### config.mk
export PLATFORM = asap7
export DESIGN_NAME = lcd_spi_rx
export DESIGN_NICKNAME = d
export VERILOG_FILES = /design/src/rtl/lcd_spi_rx.sv
export SDC_FILE = /design/constraint.sdc
export NUM_CORES = 1
export LEC_CHECK = 0
export BUFFER_PORTS_ARGS = -buffer_cell BUFx2_ASAP7_75t_R
export CELL_PAD_IN_SITES_DETAIL_PLACEMENT = 0
export CELL_PAD_IN_SITES_GLOBAL_PLACEMENT = 2
export CORE_MARGIN = 1
export CORE_UTILIZATION = 44
export CORNER = BC
export DETAILED_ROUTE_END_ITERATION = 10
export PLACE_DENSITY_LB_ADDON = 0.1
export SYNTH_ARGS = -nofsm -noshare
export SYNTH_HDL_FRONTEND = slang
export SYNTH_SLANG_ARGS = --single-unit
export TNS_END_PERCENT = 50
### constraint.sdc
# times in ps, capacitances in fF
create_clock -name clk -period 400 [get_ports clk]
set_clock_uncertainty 5 [all_clocks]
set_input_delay 40 -clock clk [delete_from_list [all_inputs] [get_ports clk]]
set_output_delay 40 -clock clk [all_outputs]
set_load 3 [all_outputs]
### src/rtl/lcd_spi_rx.sv
// ============================================================================
// lcd_spi_rx : deserialises the 4-wire LCD SPI bus into {dc, byte} words
// Optional: define LCD_RX_FIFO_EN for a FIFO_DEPTH-entry output FIFO.
// Revision: 1.0
// ============================================================================
`default_nettype none

module lcd_spi_rx #(
  parameter int SYNC_STAGES = 2,
  parameter int BITS        = 8,
  parameter int FIFO_DEPTH  = 4
) (
  input  logic          clk,
  input  logic          rst_n,
  input  logic          lcd_cs_i,
  input  logic          lcd_dc_i,
  input  logic          lcd_scl_i,
  input  logic          lcd_sda_i,
  output logic [BITS:0] data_o,
  output logic          valid_o,
  input  logic          ready_i,
  output logic          busy_o,
  output logic          overrun_o,
  output logic          frame_err_o,
  input  logic          ovr_clr_i
);

  localparam int CW = $clog2(BITS + 1);
  localparam logic [CW-1:0] C_LAST = CW'(BITS - 1);

  typedef enum logic [1:0] {
    IDLE   = 2'd0,
    SHIFT  = 2'd1,
    COMMIT = 2'd2
  } state_t;

  logic [SYNC_STAGES-1:0] r_cs_sync, r_dc_sync, r_scl_sync, r_sda_sync;
  logic                   r_cs_hist, r_scl_hist;
  logic [SYNC_STAGES:0]   r_fill;

  always_ff @(posedge clk or negedge rst_n) begin
    if (!rst_n) begin
      r_cs_sync  <= '1;
      r_dc_sync  <= '0;
      r_scl_sync <= '0;
      r_sda_sync <= '0;
      r_cs_hist  <= 1'b1;
      r_scl_hist <= 1'b0;
      r_fill     <= '0;
    end else begin
      r_cs_sync  <= {r_cs_sync[SYNC_STAGES-2:0], lcd_cs_i};
      r_dc_sync  <= {r_dc_sync[SYNC_STAGES-2:0], lcd_dc_i};
      r_scl_sync <= {r_scl_sync[SYNC_STAGES-2:0], lcd_scl_i};
      r_sda_sync <= {r_sda_sync[SYNC_STAGES-2:0], lcd_sda_i};
      r_cs_hist  <= r_cs_sync[SYNC_STAGES-1];
      r_scl_hist <= r_scl_sync[SYNC_STAGES-1];
      r_fill     <= {r_fill[SYNC_STAGES-1:0], 1'b1};
    end
  end

  logic w_cs, w_dc, w_sda, w_scl_rise, w_cs_rise, w_cs_fall;
  assign w_cs       = r_cs_sync[SYNC_STAGES-1];
  assign w_dc       = r_dc_sync[SYNC_STAGES-1];
  assign w_sda      = r_sda_sync[SYNC_STAGES-1];
  assign w_scl_rise = r_scl_sync[SYNC_STAGES-1] & ~r_scl_hist;
  assign w_cs_rise  = w_cs & ~r_cs_hist;
  // A fall only counts once the history flop holds a real bus sample, so CS
  // held low across reset must go high and low again before a frame starts.
  assign w_cs_fall  = ~w_cs & r_cs_hist & r_fill[SYNC_STAGES];

  state_t          r_state;
  logic [BITS-1:0] r_shreg;
  logic [CW-1:0]   r_bit_cnt;
  logic            r_dc;
  logic            r_frame_err;

  always_ff @(posedge clk or negedge rst_n) begin
    if (!rst_n) begin
      r_state     <= IDLE;
      r_shreg     <= '0;
      r_bit_cnt   <= '0;
      r_dc        <= 1'b0;
      r_frame_err <= 1'b0;
    end else begin
      r_frame_err <= 1'b0;
      case (r_state)
        IDLE: begin
          if (w_cs_fall) begin
            r_state   <= SHIFT;
            r_bit_cnt <= '0;
            r_shreg   <= '0;
          end
        end
        SHIFT: begin
          if (w_cs_rise) begin
            r_frame_err <= (r_bit_cnt != '0);
            r_bit_cnt   <= '0;
            r_state     <= IDLE;
          end else if (w_scl_rise) begin
            r_shreg   <= {r_shreg[BITS-2:0], w_sda};
            r_bit_cnt <= r_bit_cnt + 1'b1;
            if (r_bit_cnt == C_LAST) begin
              r_dc    <= w_dc;
              r_state <= COMMIT;
            end
          end
        end
        COMMIT: begin
          r_bit_cnt <= '0;
          r_state   <= w_cs ? IDLE : SHIFT;
        end
        default: r_state <= IDLE;
      endcase
    end
  end

  logic          w_commit, w_drop;
  logic [BITS:0] w_word;
  assign w_commit    = (r_state == COMMIT);
  assign w_word      = {r_dc, r_shreg};
  assign busy_o      = (r_state != IDLE);
  assign frame_err_o = r_frame_err;

`ifdef LCD_RX_FIFO_EN
  localparam int AW = $clog2(FIFO_DEPTH);

  logic [BITS:0] r_mem [FIFO_DEPTH];
  logic [AW:0]   r_wr_ptr, r_rd_ptr;
  logic          w_empty, w_full, w_pop, w_push;

  assign w_empty = (r_wr_ptr == r_rd_ptr);
  assign w_full  = (r_wr_ptr[AW] != r_rd_ptr[AW]) &&
                   (r_wr_ptr[AW-1:0] == r_rd_ptr[AW-1:0]);
  assign w_pop   = ~w_empty & ready_i;
  assign w_push  = w_commit & (~w_full | w_pop);
  assign w_drop  = w_commit & w_full & ~w_pop;

  always_ff @(posedge clk or negedge rst_n) begin
    if (!rst_n) begin
      r_wr_ptr <= '0;
      r_rd_ptr <= '0;
      for (int i = 0; i < FIFO_DEPTH; i++) r_mem[i] <= '0;
    end else begin
      if (w_push) begin
        r_mem[r_wr_ptr[AW-1:0]] <= w_word;
        r_wr_ptr                <= r_wr_ptr + 1'b1;
      end
      if (w_pop) r_rd_ptr <= r_rd_ptr + 1'b1;
    end
  end

  assign data_o  = r_mem[r_rd_ptr[AW-1:0]];
  assign valid_o = ~w_empty;
`else
  logic [BITS:0] r_data;
  logic          r_valid, w_pop;

  assign w_pop  = r_valid & ready_i;
  assign w_drop = w_commit & r_valid & ~w_pop;

  always_ff @(posedge clk or negedge rst_n) begin
    if (!rst_n) begin
      r_data  <= '0;
      r_valid <= 1'b0;
    end else if (w_commit && (!r_valid || w_pop)) begin
      r_data  <= w_word;
      r_valid <= 1'b1;
    end else if (w_pop) begin
      r_valid <= 1'b0;
    end
  end

  assign data_o  = r_data;
  assign valid_o = r_valid;
`endif

  logic r_overrun;

  always_ff @(posedge clk or negedge rst_n) begin
    if (!rst_n)         r_overrun <= 1'b0;
    else if (w_drop)    r_overrun <= 1'b1;
    else if (ovr_clr_i) r_overrun <= 1'b0;
  end

  assign overrun_o = r_overrun;

endmodule

`default_nettype wire
==> impl_summary.log, run 1 <==
[metrics] outcome: completed
[metrics] clock tree from TritonCTS: built
[metrics] row cnt: 27
[metrics] synthesis-stage register bit count: 40
[metrics] placer congestion estimate: 0.521
[metrics] area of all placed cells without fillers: 30.3 um^2
[metrics] via total after detailed routing: 1,466
[metrics] peak per-stage delay on the critical path: 81 ps
[metrics] leakage power: 12.9 nW
[metrics] port buffer count: 20
[metrics] router iterations before antenna repair: 3
[metrics] clock sink count: 40
[metrics] clk buf depth: 2
[metrics] antenna diode instance count: 0
[metrics] warning count from the yosys run: 1
[metrics] Die Width: 9.51 um
[metrics] crit path max fanout: 16
[metrics] number of global-route vias before repair: 1,416
[metrics] die outline height: 9.51 um
[metrics] Cell Pwr Density: 8720 mW/mm^2
[metrics] highest clock rate: 4930 MHz
[metrics] die area: 90.4 um^2
[metrics] clock latency reported for the late side of the worst-skew pair: 39 ps
[metrics] Fin Setup TNS: 0 ps
[metrics] max_cap viols: 0
[metrics] number of buffers created by CTS: 5
[metrics] Root Buffer: BUFx2
[metrics] Post-Syn Area: 24.8 um^2
[metrics] data required time of the critical path: 355 ps
[metrics] Clk pin slew, worst setup/hold paths: 26 ps
[metrics] initial detailed-routing violation count: 16
[metrics] remaining antenna violation count after routing: 0
[metrics] global-route wire length before repair: 637 um
[metrics] aggregate global-route resource usage: 0.0562
[metrics] fraction of layout instances using a drive strength above 1: 0.263
[metrics] count of pins over their slew limit: 0
[metrics] post-detailed-placement half-perimeter wirelength: 270 um
[metrics] instance area at placement: 28.9 um^2
[metrics] number of instances in the synthesized netlist: 146
[metrics] most frequent standard cell in the layout excluding fill and tap cells: TIEHIx1
[metrics] Worst path slowest cell: DFFASRHQNx1
[metrics] leading cell types in the layout, fill and taps excluded: 41 x TIEHIx1, 40 x DFFASRHQNx1, 30 x BUFx2, 28 x INVx1, 13 x NAND2x1
[metrics] maximum number of pins on one net before global-route repair: 41
[metrics] nature of the critical path startpoint: register
[metrics] CTS HTree Levels: 2
[metrics] post-synth cell types: 28
[metrics] Layout area overhead: 22.0%
[metrics] final worst path period need: 203 ps
[metrics] worst max-slew margin expressed relative to the limit: 0.595
[metrics] setup repair after global routing missed its margin: no
[metrics] post-detailed-routing wire length: 369 um
[metrics] final critical-path share of the clock period: 0.507
[metrics] class of the worst hold path: input pin to register
[metrics] endpoint arrival time on the critical path: 158 ps
[metrics] register-to-register path setup slack: 197 ps
[metrics] FFs w/ async S/R, synth: 1.00
[metrics] Worst Setup Path Type: register to output port
[metrics] Max rail drop VDD: 1830 uV
[metrics] placeable core region: 54.3 um^2
[metrics] Ports: 21
[metrics] number of failing hold endpoints at the final stage: 0
[metrics] synthesized area per cell: 0.170 um^2
[metrics] Top FF cell, synth: DFFASRHQNx1
[metrics] critical-path cell list: NAND2x1 -> BUFx2
[metrics] final net count: 220
[metrics] Finish-stage setup viols: 0
[metrics] starting density of the core: 0.457
[metrics] drc violations: 0
[metrics] CP Capture Type: output port
[metrics] gr ovfl total: 0
[metrics] average wire length per cell after detail routing: 1.38 um
[metrics] Avg Vias per Cell: 5.49
[metrics] Worst Max-Slew Pin Slew: 130 ps
[metrics] post-synthesis sequential area ratio: 0.611
## worst paths after layout
kind,end,cells after the start,startpoint
worst max register to register,data_o[0],2,r_state[0]
worst max-delay path,busy_o,2,r_state[0]
worst min register to register,r_sda_sync[1],1,r_sda_sync[0]
worst min-delay path,r_cs_sync[0],2,lcd_cs_i
min in group asynchronous,data_o[2],1,rst_n
max in group asynchronous,r_cs_sync[1],1,rst_n
## power by group
part | internal, mW | total, mW | switching [mW]
clock | 0.0618 | 0.110 | 0.0479
sequential | 0.106 | 0.117 | 0.0107
combinational | 0.0157 | 0.0370 | 0.0213
total | 0.184 | 0.264 | 0.0800
## cells in the mapped netlist (3+ instances only)
master       count  share of area
DFFASRHQNx1     40           0.61
INVx1           28          0.049
NAND2x1         13          0.046
OA21x2           9          0.037
OAI21x1          9          0.042
OR5x1            8          0.038
AND3x1           3          0.011
BUFx6f           3          0.018
OR4x1            3          0.012
## flip-flops by register name, summed over array words and instances (netlist names)
register / count
data_o: 9
frame_err_o: 1
overrun_o: 1
r_bit_cnt: 4
r_cs_hist: 1
r_cs_sync: 2
r_dc: 1
r_dc_sync: 2
r_fill: 3
r_scl_hist: 1
r_scl_sync: 2
r_sda_sync: 2
r_shreg: 8
r_state: 2
valid_o: 1
## through the flow
stage	hold slack [ps]	utilization	worst slack, ps	power (mW)	cells
global placement	26.1	0.532	205	0.155	254
floorplan	9.21	-	229	0.150	186
CTS	2.25	0.557	196	0.266	267
finish	3.41	0.557	197	0.264	267
detailed placement	26.4	0.532	201	0.156	254
global route	0.597	0.557	190	0.273	267
## metal layers
metal	vias up	global-route usage	wire [um]
M7	-	0	0
M6	0	0	0
M5	0	0.0197	8
M4	11	0.0289	30
M3	54	0.109	180
M2	826	0.119	149
M1	575	-	-
## cells by family after synthesis
group,count (synthesis),synth area share
buffers and inverters,36,0.0829
and+or+nand+nor,38,0.151
DFF,40,0.611
AOI/OAI and AO/OA,31,0.153
other,1,0.00176
## worst max-delay path, delay by kind of cell (launching register included)
family | cells | cell delay [ps]
buffers and inverters | 1 | 20
DFF | 1 | 81
and+or+nand+nor | 1 | 18
## cell type report
type,count,area [um^2]
clock buffer,8,1.01
fill,288,24.1
inverter,30,1.37
multi-input combinational,69,7.54
sequential,40,15.2
tap,54,1.57
tie,41,1.79
timing repair buffer,25,1.82
## timing repair
| item | in CTS | in global routing |
|---|---|---|
| resized for setup | 0 | 0 |
| endpoints found under the hold margin | 5 | 0 |
| hold buffers | 5 | 0 |
| setup buffers | 0 | 0 |
No activity file was read; power rests on OpenSTA's default activity.
==> inputs of run 2 (changes only) <==
ABC_AREA = 1   (was not set)
CORE_UTILIZATION = 41   (was 44)
clock period = 210 ps   (was 400 ps; I/O delays follow)
==> run 2 against run 1 <==
Against the previous run:
- die area grew 20%
- non-clock buffer count grew 20
- clock power grew 46%
- worst setup slack lost 180 ps
- synthesized cell count grew 30%
- critical path depth grew 5
- clock-buffer cell count shrank 2
- final cell count grew 26%
- via count grew 18%
==> impl_summary.log, run 2 <==
[metrics] post-route total power: 0.959 mW (+260%)
[metrics] fraction of layout instances using a drive strength above 1: 0.282 (+0.0187)
[metrics] average wire length per cell after detail routing: 1.23 um (-11%)
[metrics] number of placed instances, taps included: 311 (+22%)
[metrics] share of Yosys cell area claimed by the top area cell type: 0.522 (-0.0891)
[metrics] class of the worst hold path: input pin to register
[metrics] CP Capture Type: register
[metrics] clk buf depth: 2 (unchanged)
[metrics] number of failing hold endpoints at the final stage: 0 (unchanged)
[metrics] placeable core region: 67.8 um^2 (+25%)
[metrics] setup repair after global routing missed its margin: no
[metrics] top cell types by occurrence after synthesis: 40 x DFFASRHQNx1, 38 x INVx1, 27 x NOR2x1
[metrics] crit path max fanout: 18 (+2)
[metrics] post-detailed-routing wire length: 415 um (+12%)
[metrics] synthesized area per cell: 0.153 um^2 (-10%)
[metrics] data required time of the critical path: 231 ps (-124 ps)
[metrics] clock sink count: 40 (unchanged)
[metrics] gr ovfl total: 0 (unchanged)
[metrics] row cnt: 30 (+11%)
[metrics] warning count from the yosys run: 1 (unchanged)
[metrics] drc violations: 0 (unchanged)
[metrics] remaining antenna violation count after routing: 0 (unchanged)
[metrics] Die Width: 10.4 um (+9.5%)
[metrics] number of buffers created by CTS: 5 (unchanged)
[metrics] count of non-filler cells in the finished layout: 337 (+26%)
[metrics] die area: 108 um^2 (+20%)
[metrics] Worst Setup Path Type: register to register
[metrics] endpoint arrival time on the critical path: 215 ps (+57 ps)
[metrics] die outline height: 10.4 um (+9.5%)
[metrics] max_cap viols: 0 (unchanged)
[metrics] largest cells by area after synthesis: DFFASRHQNx1 52%, NOR2x1 8.1%, AO21x1 6.0%, NAND2x2 6.0%, INVx1 5.7%
[metrics] most frequent standard cell in the layout excluding fill and tap cells: BUFx2
[metrics] starting density of the core: 0.428 (-0.0284)
[metrics] post-synth cell types: 27 (-3.6%)
[metrics] critical-path cell list: NAND2x2 -> NAND2x2 -> INVx4 -> NAND2x2 -> BUFx6f -> AO21x1 -> NAND2x2
[metrics] maximum number of pins on one net before global-route repair: 29 (-29%)
[metrics] aggregate global-route resource usage: 0.0502 (-0.00600)
[metrics] Avg Vias per Cell: 5.13 (-6.6%)
[metrics] Clk pin slew, worst setup/hold paths: 27 ps (about the same)
[metrics] Finish-stage setup viols: 0 (unchanged)
[metrics] FFs w/ async S/R, synth: 1.00 (unchanged)
[metrics] via total after detailed routing: 1,728 (+18%)
[metrics] Largest register FFs: 9 (unchanged)
[metrics] placer congestion estimate: 0.552 (+5.9%)
[metrics] synthesis-stage register bit count: 40 (unchanged)
[metrics] Ports: 21 (unchanged)
[metrics] post-detailed-placement half-perimeter wirelength: 303 um (+12%)
[metrics] final net count: 285 (+30%)
[metrics] Worst Max-Slew Pin Slew: 99.0 ps (-30.5 ps)
[metrics] post-synthesis sequential area ratio: 0.522 (-0.0891)
[metrics] cell occurring most often along the worst timing path: NAND2x2
[metrics] CTS HTree Levels: 2 (unchanged)
[metrics] Root Buffer: BUFx2
[metrics] cell with the most instances after synthesis: DFFASRHQNx1
[metrics] Cell Pwr Density: 26,700 mW/mm^2 (+210%)
[metrics] final critical-path share of the clock period: 0.922
[metrics] final worst path period need: 194 ps
[metrics] Layout area overhead: 23.9%
[metrics] nature of the critical path startpoint: register
[metrics] antenna diode instance count: 0 (unchanged)
[metrics] number of instances in the synthesized netlist: 190 (+30%)
[metrics] library cell with the largest summed area after synthesis: DFFASRHQNx1
[metrics] peak per-stage delay on the critical path: 60 ps (-20 ps)
[metrics] port buffer count: 20 (unchanged)
[metrics] Fin Setup TNS: 0 ps (unchanged)
[metrics] worst max-slew margin expressed relative to the limit: 0.691 (+0.0954)
[metrics] Post-Syn Area: 29.0 um^2 (+17%)
[metrics] count of pins over their slew limit: 0 (unchanged)
[metrics] router iterations before antenna repair: 3 (unchanged)
[metrics] leading cell types in the layout, fill and taps excluded: 44 x BUFx2, 41 x TIEHIx1, 40 x DFFASRHQNx1, 38 x INVx1, 27 x NOR2x1
[metrics] Worst path slowest cell: DFFASRHQNx1
[metrics] initial detailed-routing violation count: 18 (+2)
[metrics] Max rail drop VDD: 4690 uV (+160%)
[metrics] highest clock rate: 5160 MHz
[metrics] leakage power: 15.8 nW (+22%)
[metrics] global-route wire length before repair: 708 um (+11%)
[metrics] clock latency reported for the late side of the worst-skew pair: 39 ps (about the same)
[metrics] quantity of gates resized following cts: 0 (unchanged)
[metrics] clock tree from TritonCTS: built
[metrics] number of global-route vias before repair: 1,547 (+9.3%)
[metrics] outcome: completed
[metrics] Top FF cell, synth: DFFASRHQNx1
## run 2: cell types whose count changed after synthesis, sizes merged, moves of 3 or more
cell	previous run	this run
AND3	3	0
NAND3	0	11
OAI21	9	2
NAND2	13	25
AO21	2	20
OA21	9	1
AOI21	2	6
OR5	8	0
NOR2	2	28
INV	30	42
## run 2: worst max-delay path, delay by kind of cell, from the launching register on
| family | cells | cell delay, ps |
|---|---|---|
| buf+inv | 2 | 28 |
| flops | 1 | 60 |
| compound gates | 1 | 27 |
| simple gates | 4 | 51 |
## run 2: path summary, 6_finish.rpt
kind	startpoint	endpoint	slack, ps	cells past startpoint
max	r_cs_hist	r_shreg[2]	16	7
min	ready_i	valid_o	6	4
max reg2reg	r_cs_hist	r_shreg[2]	16	7
min reg2reg	r_fill[1]	r_fill[2]	26	1
max in group asynchronous	rst_n	r_bit_cnt[1]	133	4
min in group asynchronous	rst_n	r_shreg[3]	10	3
## run 2: cells by family after synthesis
family / count (synthesis) / synth area share
simple gates: 71 / 0.279
buf+inv: 47 / 0.0914
flops: 40 / 0.522
compound gates: 30 / 0.0999
xor+xnor: 1 / 0.00552
other cells: 1 / 0.00151
## run 2: repair_timing
| item | in CTS | in global routing |
|---|---|---|
| setup buffers | 0 | 0 |
| setup endpoints to repair | 0 | 0 |
| hold buffers | 19 | 0 |
| endpoints found under the hold margin | 31 | 0 |
## run 2: power breakdown
part	internal [mW]	leakage [nW]	total, mW	switching (mW)
Clock	0.0677	0.511	0.161	0.0937
Combinational	0.171	10.8	0.433	0.262
Sequential	0.320	4.51	0.365	0.0445
## run 2: final cells by class
| class | instances | area, um^2 |
|---|---|---|
| clock buffers | 6 | 0.598 |
| flip-flops and latches | 40 | 15.2 |
| fillers | 389 | 31.8 |
| repair buffers | 45 | 3.43 |
| inverters | 42 | 1.98 |
| clock inverters | 1 | 0.0875 |
| tie cells | 41 | 1.79 |
| well taps | 60 | 1.75 |
| multi-input cells | 102 | 11.2 |
## run 2: metal layers
metal	track usage	routed length, um
M4	0.0203	26
M5	0.0135	9
M7	0	0
M3	0.0864	186
M6	0	0
M2	0.128	193
## run 2: per-stage QoR
step / util / worst slack, ps / hold WS [ps] / cell area, um^2
after floorplan: - / 32.5 / -9.79 / 30.8
after global routing: 0.531 / 11.5 / 4.13 / 36.0
final: 0.531 / 16.3 / 5.72 / 36.0
after CTS: 0.531 / 21.5 / 4.68 / 36.0
after global placement: 0.500 / 28.6 / 17.1 / 33.9
after detailed placement: 0.500 / 26.6 / 17.1 / 33.9
==> inputs of run 3 (changes only) <==
REMOVE_ABC_BUFFERS = 1   (was not set)
==> run 3 against run 2 <==
Against the previous run:
- clock-buffer cell count down 1
- clock power fell by 9%
- non-clock buffer count decreased by 2
- via count shrank 2.0%
- flip-flop and latch count stayed put
- worst hold slack worse by 1.0 ps
- fmax shrank 3.3%
- global-route usage shrank 0.052 points
- critical path depth unchanged
==> impl_summary.log, run 3 (synthesized netlist as in run 2, its figures left out) <==
[metrics] instance area at placement: 33.7 um^2 (-0.69%)
[metrics] Worst Max-Slew Pin Slew: 87.0 ps (-12.1 ps)
[metrics] Cell Pwr Density: 26,300 mW/mm^2 (-1.4%)
[metrics] data required time of the critical path: 231 ps (about the same)
[metrics] die area: 108 um^2 (unchanged)
[metrics] post-detailed-routing wire length: 401 um (-3.4%)
[metrics] quantity of gates resized following cts: 0 (unchanged)
[metrics] fraction of layout instances using a drive strength above 1: 0.279 (-0.00260)
[metrics] setup repair after global routing missed its margin: no
[metrics] clock tree from TritonCTS: built
[metrics] most frequent standard cell in the layout excluding fill and tap cells: BUFx2
[metrics] post-detailed-placement half-perimeter wirelength: 290 um (-4.4%)
[metrics] Root Buffer: BUFx2
[metrics] crit path max fanout: 18 (unchanged)
[metrics] logic gate share of total power: 0.456 (+0.004)
[metrics] count of pins over their slew limit: 0 (unchanged)
[metrics] final critical-path share of the clock period: 0.954 (+0.0314)
[metrics] highest clock rate: 4990 MHz (-3.3%)
[metrics] die outline height: 10.4 um (unchanged)
[metrics] row cnt: 30 (unchanged)
[metrics] crit path setup slack, layout: 9.71 ps (-6.60 ps)
[metrics] # fillers: 377 (-3.1%)
[metrics] Fin Setup TNS: 0 ps (unchanged)
[metrics] final net count: 283 (-0.70%)
[metrics] Worst Setup Path Type: register to register
[metrics] port buffer count: 20 (unchanged)
[metrics] final worst path period need: 200 ps (+6.60 ps)
[metrics] setup repair bufs after CTS: 0 (unchanged)
[metrics] placeable core region: 67.8 um^2 (unchanged)
[metrics] antenna diode instance count: 0 (unchanged)
[metrics] number of global-route vias before repair: 1,744 (+13%)
[metrics] number of buffers created by CTS: 5 (unchanged)
[metrics] Finish-stage setup viols: 0 (unchanged)
[metrics] Switching Fraction: 0.433 (+0.0155)
[metrics] area of all placed cells without fillers: 35.7 um^2 (-0.81%)
[metrics] via total after detailed routing: 1,694 (-2.0%)
[metrics] Avg Vias per Cell: 5.04 (-1.7%)
[metrics] leakage power: 15.3 nW (-3.3%)
[metrics] remaining antenna violation count after routing: 0 (unchanged)
[metrics] worst setup slack after placement: 16.9 ps (-9.74 ps)
[metrics] Largest register FFs: 9 (unchanged)
[metrics] Clk pin slew, worst setup/hold paths: 30 ps (+4 ps)
[metrics] number of hold buffers added after CTS: 19 (unchanged)
[metrics] router iterations before antenna repair: 2 (-1)
[metrics] starting density of the core: 0.428 (unchanged)
[metrics] Layout area overhead: 22.9%
[metrics] outcome: completed
[metrics] placer congestion estimate: 0.495 (-10%)
[metrics] clock share of power: 0.155 (-0.013)
[metrics] clock latency reported for the late side of the worst-skew pair: 40 ps (+2 ps)
[metrics] global-route wire length before repair: 709 um (+0.14%)
[metrics] worst max-slew margin expressed relative to the limit: 0.728 (+0.0377)
[metrics] CP Capture Type: register
[metrics] Ports: 21 (unchanged)
[metrics] aggregate global-route resource usage: 0.0497 (-0.000516)
[metrics] max_cap viols: 0 (unchanged)
[metrics] worst hold margin: 4.67 ps (-1.04 ps)
[metrics] clock sink count: 40 (unchanged)
[metrics] post-route total power: 0.938 mW (-2.2%)
[metrics] class of the worst hold path: input pin to async pin
[metrics] reported net switching power: 0.406 mW (+1.4%)
[metrics] CTS HTree Levels: 2 (unchanged)
[metrics] gr ovfl total: 0 (unchanged)
[metrics] nature of the critical path startpoint: register
[metrics] clk buf depth: 2 (unchanged)
[metrics] endpoint arrival time on the critical path: 221 ps (+7 ps)
[metrics] maximum number of pins on one net before global-route repair: 25 (-14%)
[metrics] sequential share of power: 0.388 (+0.008)
[metrics] Internal Pwr Total: 0.531 mW (-4.8%)
[metrics] Die Width: 10.4 um (unchanged)
[metrics] leading cell types in the layout, fill and taps excluded: 44 x BUFx2, 41 x TIEHIx1, 40 x DFFASRHQNx1, 38 x INVx1, 27 x NOR2x1
[metrics] initial detailed-routing violation count: 32 (+14)
[metrics] number of failing hold endpoints at the final stage: 0 (unchanged)
[metrics] Max rail drop VDD: 4680 uV (-0.13%)
[metrics] average wire length per cell after detail routing: 1.19 um (-3.1%)
[metrics] drc violations: 0 (unchanged)
==> run 3: worst max-delay path: stages, from the launching register on <==
cell	delay [ps]
DFFASRHQNx1	58
INVx5	11
NAND2x2	10
NAND2x2	20
INVx4	9
NAND2x2	35
NAND3x1	17
NAND2x2	12
==> run 3: layer usage <==
metal  routed length, um  track usage
M6                     0            0
M3                   212        0.106
M7                     0            0
M5                    15       0.0184
M4                    16       0.0192
M2                   157       0.0981
==> run 3: final cells by class <==
cell class,count,area (um^2),share of cell area
timing repair buffer,43,3.19,0.0895
inverter,42,1.98,0.0556
tap,60,1.75,0.0490
sequential,40,15.2,0.425
multi-input combinational,102,11.2,0.313
clock buffer,5,0.365,0.0102
tie,41,1.79,0.0503
clock inverter,3,0.262,0.00736
==> run 3: power by group through the flow <==
stage                     registers [mW]  logic (mW)  clock network, mW
after floorplan                    0.368       0.352                  0
after global routing               0.368       0.451              0.159
after CTS                          0.365       0.433              0.152
after global placement             0.372       0.426                  0
final                              0.364       0.428              0.146
after detailed placement           0.373       0.424                  0
==> run 3: path summary, 6_finish.rpt <==
path / end / slack (ps) / depth (start not counted) / startpoint
max reg2reg: r_shreg[1] / 10 / 7 / r_cs_sync[1]
max: r_shreg[1] / 10 / 7 / r_cs_sync[1]
min reg2reg: r_sda_sync[1] / 26 / 1 / r_sda_sync[0]
min in group clk: valid_o / 6 / 4 / ready_i
min: data_o[6] / 5 / 3 / rst_n
max in group asynchronous: r_state[1] / 135 / 4 / rst_n
==> run 3: metrics by stage <==
step	std cells	util
3_3_place_gp	309	0.497
2_1_floorplan	225	-
6_report	336	0.526
3_5_place_dp	309	0.497
4_1_cts	336	0.526
5_1_grt	336	0.526
